`config.mk`:
```
export PLATFORM = ihp-sg13g2
export DESIGN_NAME = z80_bus_arbiter
export DESIGN_NICKNAME = d
export VERILOG_FILES = /design/src/rtl/z80_bus_arbiter.sv
export SDC_FILE = /design/constraint.sdc
export NUM_CORES = 1
export LEC_CHECK = 0
export BUFFER_PORTS_ARGS = -buffer_cell sg13g2_buf_4
export CORE_MARGIN = 20
export CORE_UTILIZATION = 51
export DETAILED_ROUTE_END_ITERATION = 8
export PLACE_DENSITY = 0.73
export RECOVER_POWER = 50
export SETUP_SLACK_MARGIN = 0.02
export SLEW_MARGIN = 20
export SYNTH_ARGS = -nofsm -noshare
export SYNTH_HDL_FRONTEND = slang
export SYNTH_SLANG_ARGS = --single-unit
```
`constraint.sdc`:
```
create_clock -name clk -period 2.9 [get_ports clk]
set_input_delay 0.435 -clock clk [delete_from_list [all_inputs] [get_ports clk]]
set_output_delay 0.435 -clock clk [all_outputs]
set_load 0.01 [all_outputs]
```
`src/rtl/z80_bus_arbiter.sv`:
```
// Hands the Z80 bus to a DMA requester through BUSRQ/BUSAK, with a bounded
// tenure, a one-cycle mux turnaround, and a wait-state generator for slow devices.
module z80_bus_arbiter #(
  parameter int MAX_HOLD    = 64,
  parameter int WAIT_CYCLES = 2
) (
  input  logic clk,
  input  logic reset_n,
  input  logic cen,
  input  logic dma_req,
  input  logic dma_done,
  output logic dma_gnt,
  output logic busrq_n,
  input  logic busak_n,
  output logic bus_sel,
  input  logic mreq_n,
  input  logic rd_n,
  input  logic wr_n,
  input  logic slow,
  output logic wait_n,
  output logic timeout
);

  typedef enum logic [2:0] {
    S_IDLE,
    S_REQ,
    S_GRANT,
    S_RELEASE,
    S_HOLDOFF
  } state_t;

  localparam logic [7:0] HOLD_LAST = 8'(MAX_HOLD - 1);
  localparam logic [3:0] WAIT_LOAD = 4'(WAIT_CYCLES);

  state_t     state_q, state_d;
  logic [7:0] hold_cnt_q, hold_cnt_d;
  logic [3:0] wait_cnt_q, wait_cnt_d;
  logic       armed_q, armed_d;
  logic       dma_gnt_q, dma_gnt_d;
  logic       busrq_n_q, busrq_n_d;
  logic       bus_sel_q, bus_sel_d;
  logic       wait_n_q, wait_n_d;
  logic       timeout_q, timeout_d;
  logic       slow_access;

  // Outputs are decoded from the next state so they line up with the state register.
  always_comb begin
    state_d    = state_q;
    hold_cnt_d = hold_cnt_q;
    timeout_d  = 1'b0;
    case (state_q)
      S_IDLE: begin
        if (dma_req) state_d = S_REQ;
      end
      S_REQ: begin
        if (!busak_n) begin
          state_d    = S_GRANT;
          hold_cnt_d = '0;
        end else if (!dma_req) begin
          state_d = S_IDLE;
        end
      end
      S_GRANT: begin
        // A lost BUSAK, a finished requester or a withdrawn request all beat the tenure limit.
        if (busak_n || dma_done || !dma_req) begin
          state_d = S_RELEASE;
        end else if (hold_cnt_q == HOLD_LAST) begin
          state_d   = S_RELEASE;
          timeout_d = 1'b1;
        end else begin
          hold_cnt_d = hold_cnt_q + 8'd1;
        end
      end
      S_RELEASE: begin
        state_d = S_HOLDOFF;
      end
      S_HOLDOFF: begin
        if (busak_n) state_d = S_IDLE;
      end
      default: begin
        state_d = S_IDLE;
      end
    endcase
    dma_gnt_d = (state_d == S_GRANT);
    busrq_n_d = !((state_d == S_REQ) || (state_d == S_GRANT));
    bus_sel_d = (state_d == S_GRANT) || (state_d == S_RELEASE);
  end

  assign slow_access = !bus_sel_q && !mreq_n && (!rd_n || !wr_n) && slow;

  // One wait burst per MREQ assertion; the mux swinging to DMA cancels it.
  always_comb begin
    armed_d    = mreq_n ? 1'b0 : (armed_q || slow_access);
    wait_cnt_d = wait_cnt_q;
    if (bus_sel_d) begin
      wait_cnt_d = '0;
    end else if (slow_access && !armed_q) begin
      wait_cnt_d = WAIT_LOAD;
    end else if (wait_cnt_q != 4'd0) begin
      wait_cnt_d = wait_cnt_q - 4'd1;
    end
    wait_n_d = (wait_cnt_d == 4'd0);
  end

  always_ff @(posedge clk or negedge reset_n) begin
    if (!reset_n) begin
      state_q    <= S_IDLE;
      hold_cnt_q <= '0;
      wait_cnt_q <= '0;
      armed_q    <= 1'b0;
      dma_gnt_q  <= 1'b0;
      busrq_n_q  <= 1'b1;
      bus_sel_q  <= 1'b0;
      wait_n_q   <= 1'b1;
      timeout_q  <= 1'b0;
    end else if (cen) begin
      state_q    <= state_d;
      hold_cnt_q <= hold_cnt_d;
      wait_cnt_q <= wait_cnt_d;
      armed_q    <= armed_d;
      dma_gnt_q  <= dma_gnt_d;
      busrq_n_q  <= busrq_n_d;
      bus_sel_q  <= bus_sel_d;
      wait_n_q   <= wait_n_d;
      timeout_q  <= timeout_d;
    end
  end

  assign dma_gnt = dma_gnt_q;
  assign busrq_n = busrq_n_q;
  assign bus_sel = bus_sel_q;
  assign wait_n  = wait_n_q;
  assign timeout = timeout_q;

endmodule
```
==> Word-level counts from Yosys, hierarchy flattened <==
Cells that the tools add are included.
{ "totals": {"regBits": 21, "output_inout_bits": 5, "elab_cells": 62, "input_bits": 10} }
{ "classes": {"eq_ne": 11, "n_reduce_logical": 22, "mux": 18, "addsub": 2} }
{ "ops": {"columns": ["cell", "count"], "rows": [
  ["$mux W8", 3],
  ["$mux W3", 6],
  ["$pmux W8 S2", 1],
  ["$pmux W3 S5", 1],
  ["$eq A3 B2 Y1 const B", 4],
  ["$mux W4", 3],
  ["$add A8 B1 Y8 const B", 1],
  ["$eq A8 B6 Y1 const B", 1],
  ["$logic_not A1 Y1", 7],
  ["$eq A3 B1 Y1 const B", 2],
  ["$logic_or A1 B1 Y1", 6],
  ["$ne A2 B2 Y1 const B", 3],
  ["$reduce_and A5 Y1", 1],
  ["$logic_and A1 B1 Y1", 4],
  ["$logic_not A4 Y1", 1],
  ["$mux W1", 4],
  ["$reduce_bool A4 Y1", 1],
  ["$sub A4 B1 Y4 const B", 1],
  ["$eq A3 B3 Y1 const B", 1],
  ["$logic_not A3 Y1", 1],
  ["$reduce_bool A2 Y1", 1]
]} }

==> Depth between registers and ports, before layout <==
Gate-level depths: netlist (run 1).
{ "logic_depth": {"depth_word": 8, "mapped_depth": 6, "mapped_depth_nobuf": 5} }

==> Least setup slack after synthesis (run 1) <==
OpenSTA, ideal clock, no wires.
{ "synth_timing": {"kind": "in2reg", "startpoint": "input cen", "endpoint": "register hold_cnt_q[2]", "required_time_ns": 2.775, "setup_time_ns": 0.125, "arrival_ns": 1.049, "path_stages": 6, "path_slack_ns": 1.726, "path_cell_list": "nor2b_2 and4_1 a22oi_1 buf_2 o21ai_1 o21ai_1"} }
{ "synth_via": {"elab_chain_len": 1} }
{ "synth_lines": {"columns": ["item", "line", "source"], "rows": [
  ["start: declaration", "9", "input logic cen,"],
  ["$reduce_and A5 Y1 (no line)", null, null],
  ["end signal: assignment", "118", "hold_cnt_q <= hold_cnt_d;"],
  ["end: declaration", "36", "logic [7:0] hold_cnt_q, hold_cnt_d;"]
]} }
Every way passes these cells.
A chain may end at the register's enable or synchronous reset.

==> Worst setup path after layout (run 1) <==
{ "layout_timing": {"startpoint": "input cen", "endpoint": "register hold_cnt_q[3]"} }
Same word-level chain as after synthesis.

==> metrics, run 1 <==
worst endpoint required time=2.97 ns; TritonRoute pass-1 iters=4; Well Taps=0; synthesized area per cell=15.0 um^2; sequential share of the synthesized area=49.8%; Max Root-Sink Buffers=2; Critical path buffers and inverters=1; Antenna Diode Count=0; die height=102 um; Cell Rows=15; #FFs+latches synth=20; IO Pins=15; Clock Skews=0.00907 ns; CP Cell Sequence=buf_1 > nor2b_2 > nand4_1 > o21ai_1 > nor2_1 > nor2_1; max-fanout violation count=0; die area=10400 um^2; R2R Setup Slk=1.66 ns; Leak=0.0909 uW; Total GRT Usage=4.86%; share of layout cells above drive strength 1=13.2%; MaxCap Viol Count=0; worst hold path type=reg2reg; RePlAce Congestion=0.515; syn nets=141; Final Setup Violations=0; period utilization=43.6%; Detailed Place HPWL=2.62 mm; CP Max Fanout=7; Max Freq=791 MHz; routed len/inst=22.0 um; first-pass GRT wire length=5.64 mm; 1st-iter DRT viols=43; Num CTS Buffers=5; Slowest-stage cell, CP=nand4_1; worst rel slew slack=87.3%; Final Hold Viols=0; synthesized cell area=1970 um^2; crit-path leading delay family=simple AND/OR/NAND/NOR gates; status=complete, no violations; worst-margin pin slew=0.318 ns; vias per cell=6.25; Ys Warns=1; Setup crit end=hold_cnt_q[3]; Worst Path Arrival=1.33 ns; largest stage delay on the critical path=0.32 ns; initial antenna violation count=0; # port buffers=14; critical path type=in2reg; Yosys cell types=25; Clock transition at path regs=0.05 ns; CP endpoint kind=register; # H-tree levels=2; CTS tree=done; Pins Over Slew Limit=0; Routed Antenna Nets=0; worst setup path startpoint=cen; Tmin final=1.26 ns; area delta synth->final=12.5%; GRT overflow=0; Critical Path Stages=6; setup_tns=0 ns; cells on worst reg2reg path=5; Worst path most repeated cell=nor2_1; Die Wd=102 um; postcts setup bufs=0; Routed WL=3.34 mm; Hold Buf Count CTS=0; CTS resizes=0; clock latency on the worst-skew pair=0.20 ns; via count=950; peak supply drop=1.08 mV; largest net degree at the start of global routing=9; Worst setup SP type=input port; CORE AREA=3510 um^2; reg2reg start=hold_cnt_q[0]; RSZ-0062 raised after global routing=false; CTS Sinks=20; DRC Markers=0; number of global-route vias before repair=964; Mapped Cells=131; Worst R2R End=hold_cnt_q[2]; root buf cell=buf_2; Power Total=737 uW; final net count=164; PwrDens=333 nW/um^2; initial cell density of the core=56.0%
-- worst min-delay path by stage --
stage / cells past startpoint / start / slack, ns / endpoint
final: 2 / wait_n / 0.30 / wait_n
after global routing: 2 / dma_gnt / 0.33 / dma_gnt
after CTS: 2 / armed_q / 0.30 / armed_q
after detailed placement: 2 / armed_q / 0.28 / armed_q
after global placement: 2 / wait_n / 0.27 / wait_n
after floorplan: 2 / wait_n / 0.26 / wait_n
-- worst reg2reg max path, stage delays in order, from the launching register on --
cell and delay, ns:
dfrbpq_1 0.26, and4_2 0.24, nand4_1 0.16, a22oi_1 0.28, o21ai_1 0.12, o21ai_1 0.05
-- metal layers --
| metal | share of wire [%] | GRT usage [%] | wire [um] |
|---|---|---|---|
| Metal4 | 1.2 | 0 | 41 |
| Metal2 | 49 | 11.5 | 1620 |
| Metal5 | 0 | 0 | 0 |
| Metal3 | 50 | 8.31 | 1680 |
-- report_power, final --
part | total (uW) | switching [uW] | internal, uW
sequential | 477 | 34.0 | 443
clock | 88.6 | 54.3 | 34.2
combinational | 172 | 94.3 | 77.3
-- layout make-up --
cell class / count / area (um^2)
sequential: 20 / 980
timing repair buffer: 18 / 218
multi-input combinational: 96 / 900
fill: 189 / 1300
clock buffer: 5 / 45.4
inverter: 13 / 70.8
-- registers in the layout, summed over array words and instances, names as in the netlist --
register,cells
state_q,2
wait_cnt_q,4
hold_cnt_q,8
timeout,1
wait_n,1
armed_q,1
busrq_n,1
bus_sel,1
dma_gnt,1
-- placed cells by master (no fill, tap or decap) --
cell type  count
nand3b_1       1
buf_2          5
nand2b_1       5
a21oi_1       13
a21o_1         1
xor2_1         1
nand4_1        4
or2_1          3
dfrbpq_1      20
or3_1          2
nand3_1        6
and4_2         1
and4_1         1
nor2_1         9
nor2b_1        2
nand2_1       12
and3_1         2
and2_1         4
a22oi_1        4
o21ai_1       21
buf_1          6
or4_1          1
inv_1         13
nor2b_2        2
buf_4         12
nor3_1         1
-- stage by stage --
step	hold WS [ns]	utilization [%]	setup slack [ns]	cell area, um^2	instances
5_1_grt	0.327	63.0	1.53	2210	152
3_5_place_dp	0.284	62.2	1.51	2180	147
6_report	0.299	63.0	1.64	2210	152
2_1_floorplan	0.263	-	1.73	1970	131
3_3_place_gp	0.275	62.2	1.55	2180	147
4_1_cts	0.298	63.5	1.67	2230	152
-- cells in the mapped netlist (all sizes together) --
cell type  number  area, um^2
or3             2        25.4
inv            13        70.8
nand2          12        87.1
nand3           6        54.4
and4            2        30.8
nor2            9        65.3
nor2b           4        43.5
and3            2        25.4
a22oi           4        43.4
nand2b          5        45.4
or2             3        27.2
buf             2        16.3
xor2            1        14.5
nand4           4        43.5
nand3b          1        12.7
dfrbpq         20         980
a21oi          13         118
a21o            1        12.7
o21ai          21         191
nor3            1        9.07
and2            4        36.3
or4             1        14.5
-- cell families (layout without fill, tap and decap cells) --
kind of cell,after synthesis,after routing,synth area share [%]
AND/OR/NAND/NOR,56,56,26.5
AO/OA/AOI/OAI,39,39,18.5
flip-flops,20,20,49.8
buffers and inverters,15,36,4.43
XOR/XNOR,1,1,0.738
Note: power is estimated with default switching activity, not from simulation.
==> run 2, diff against run 1 <==
--- a/config.mk
+++ b/config.mk
@@ -5,6 +5,7 @@
 export SDC_FILE = /design/constraint.sdc
 export NUM_CORES = 1
 export LEC_CHECK = 0
+export ABC_AREA = 1
 export BUFFER_PORTS_ARGS = -buffer_cell sg13g2_buf_4
 export CORE_MARGIN = 20
 export CORE_UTILIZATION = 51
==> constraint.sdc (replaced) <==
create_clock -name clk -period 1.3 [get_ports clk]
set_input_delay 0.195 -clock clk [delete_from_list [all_inputs] [get_ports clk]]
set_output_delay 0.195 -clock clk [all_outputs]
set_load 0.01 [all_outputs]
==> run 2 against run 1 <==
Net effect: routed wire length is 1.2% lower; clock power is 120% higher; clock skew is 0.00095 ns lower; register-to-register slack worse by 1.5 ns; critical path depth is 3 higher; non-clock buffer count is 7 higher; global-route usage is 0.059 points lower; first-iteration DRC count is 19% higher; design area is 5.2% higher; worst setup slack worse by 1.5 ns; largest cell class unchanged; highest routed layer unchanged.
==> metrics, run 2 <==
sequential share of the synthesized area=48.2% (-1.6 points); Yosys cell types=22 (-12%); share of layout cells above drive strength 1=16.6% (+3.4 points); critical path type=reg2reg; count leader, synth=nand2_1; Mapped Cells=148 (+13%); Routed Antenna Nets=0 (unchanged); CP Max Fanout=8 (+1); cells on worst reg2reg path=9 (+4); Worst path most repeated cell=nand2_1; most common cell after layout, fill and taps aside=nand2_1; Worst setup SP type=register; die area=10600 um^2 (+2.1%); Detailed Place HPWL=2.64 mm (+0.59%); CORE AREA=3570 um^2 (+1.6%); status=complete, no violations; Metal4 routed wirelength=85 um (+110%); TritonRoute pass-1 iters=4 (unchanged); CP Cell Sequence=nand2_1 > nor3_2 > nand4_1 > nand2_1 > nand2_2 > nand2_2 > buf_2 > nand2_1 > nand2_1; clock latency on the worst-skew pair=0.19 ns (about the same); worst endpoint required time=1.37 ns (-1.60 ns); worst hold path type=in2reg; synth cell count leaders=nand2_1 (40), dfrbpq_1 (20), inv_1 (14), nor2_1 (11), o21ai_1 (10); Ys Warns=1 (unchanged); Leak=0.0872 uW (-4.1%); Tmin final=1.19 ns; final core occ=65.3% (+2.2 points); Die Wd=103 um (+1.0%); CP endpoint kind=register; top cell type's share of synthesized area=48.2% (-1.6 points); DP Area=2260 um^2 (+3.5%); crit-path leading delay family=simple AND/OR/NAND/NOR gates; die height=103 um (+1.0%); MaxCap Viol Count=0 (unchanged); Cell Rows=15 (unchanged); Clock Skews=0.00812 ns (-0.000950 ns); PwrDens=802 nW/um^2 (+140%); Hold Crit Start=mreq_n; Antenna Diode Count=0 (unchanged); Metal2 Wirelength=1.87 mm (+16%); fillers=190 (+0.53%); largest stage delay on the critical path=0.23 ns (-0.09 ns); total area of sequential cells=980 um^2 (unchanged); Final Hold Viols=0 (unchanged); multi-input logic area=894 um^2 (-0.60%); initial cell density of the core=57.0% (+1.0 points); RSZ-0062 raised after global routing=true; Top reg by flops=hold_cnt_q; GRT overflow=0 (unchanged); most frequent cells in the layout=nand2_1 (40), dfrbpq_1 (20), inv_1 (14); R2R Setup Slk=0.11 ns (-1.55 ns); largest area contributor in the netlist=dfrbpq_1; Area contributors post-synth=dfrbpq_1 (48%), nand2_1 (14%), o21ai_1 (4.5%); Final Setup Violations=0 (unchanged); via count=1016 (+6.9%); period utilization=91.3%; top flop regs=hold_cnt_q: 8 flops, wait_cnt_q: 4 flops, state_q: 2 flops; Max Root-Sink Buffers=2 (unchanged); Slowest-stage cell, CP=dfrbpq_1; Total GRT Usage=4.80% (-0.059 points); Worst Path Arrival=1.26 ns (-0.07 ns); final net count=187 (+14%); Max Freq=843 MHz; hold_ws=0.155 ns (-0.144 ns); Worst Hold End=armed_q; # port buffers=14 (unchanged); routed len/inst=18.8 um (-14%); Clock transition at path regs=0.06 ns (about the same); Critical path buffers and inverters=1 (unchanged); DP Worst Slack=0.0670 ns (-1.44 ns); Routed WL=3.30 mm (-1.2%); root buf cell=buf_2; # H-tree levels=2 (unchanged); setup_tns=0 ns (unchanged); worst rel slew slack=88.3% (+1.0 points); max reg flops=8 (unchanged); Post-synth top flop=dfrbpq_1; 1st-iter DRT viols=51 (+19%); peak supply drop=3.72 mV (+250%); reg2reg start=hold_cnt_q[0]; CTS Sinks=20 (unchanged); first-pass GRT wire length=5.68 mm (+0.76%); synthesized cell area=2030 um^2 (+3.4%); hold path depth=2 (unchanged); Num CTS Buffers=5 (unchanged); Well Taps=0 (unchanged); Worst R2R End=hold_cnt_q[3]; setup ws final=0.113 ns (-1.52 ns); number of global-route vias before repair=962 (-0.21%); initial antenna violation count=0 (unchanged); Pins Over Slew Limit=0 (unchanged); largest net degree at the start of global routing=9 (unchanged); CTS tree=done; max-fanout violation count=0 (unchanged); RePlAce Congestion=0.491 (-4.7%); #FFs+latches synth=20 (unchanged); area delta synth->final=14.5%; Finished Cell Area=2330 um^2 (+5.2%); IO Pins=15 (unchanged); worst-margin pin slew=0.292 ns (-0.0254 ns); synthesized area per cell=13.7 um^2 (-8.5%); DRC Markers=0 (unchanged); vias per cell=5.81 (-7.1%); Metal3 wire len=1.34 mm (-20%); syn nets=158 (+12%)
==> run 2: worst max-delay path by stage <==
stage,from,end,slack (ns),cells past startpoint
floorplan,bus_sel,hold_cnt_q[2],0.30,9
global placement,busak_n,hold_cnt_q[2],0.15,9
detailed placement,hold_cnt_q[0],hold_cnt_q[2],0.07,9
CTS,hold_cnt_q[0],hold_cnt_q[3],0.03,9
global route,hold_cnt_q[0],hold_cnt_q[7],-0.008,9
finish,hold_cnt_q[0],hold_cnt_q[3],0.11,9
==> run 2: cell type report <==
cell class	instances	share of cell area [%]
clock buffer	5	1.95
inverter	20	5.61
timing repair buffer	25	11.9
sequential	20	42.1
multi-input combinational	105	38.4
==> run 2: logic make-up (layout without fill, tap and decap cells) <==
family	count (synthesis)	in the layout	synth area share, %
compound gates	21	21	9.99
flops	20	20	48.2
buf+inv	23	50	7.85
simple gates	84	84	34.0
==> run 2: worst reg2reg max path: cells and delay by family (launching register included) <==
family                 cells  stage delay, ns
buffers and inverters      1            0.12
DFF                        1            0.23
and+or+nand+nor            8            0.74
==> run 2: through the flow <==
stage	power, uW	cells
global route	1980	175
finish	1870	175
detailed placement	1680	166
floorplan	1490	148
CTS	1870	171
global placement	1660	166
==> run 2: repair_timing <==
action | CTS | global route
setup buffers | 0 | 4
setup endpoints to repair | 0 | 8
resized for setup | 0 | 1
hold buffers | 0 | 0
==> run 2: where the power goes <==
group	internal [uW]	switching (uW)	total (uW)
Clock	76.4	122	198
Combinational	224	293	517
Sequential	1060	95.1	1150
==> run 2: layer usage <==
metal	vias up	part of all wire, %	global-route usage, %
Metal4	0	2.6	0
Metal3	21	41	6.88
Metal1	549	-	-
Metal2	446	57	13.1
Metal5	-	0	0
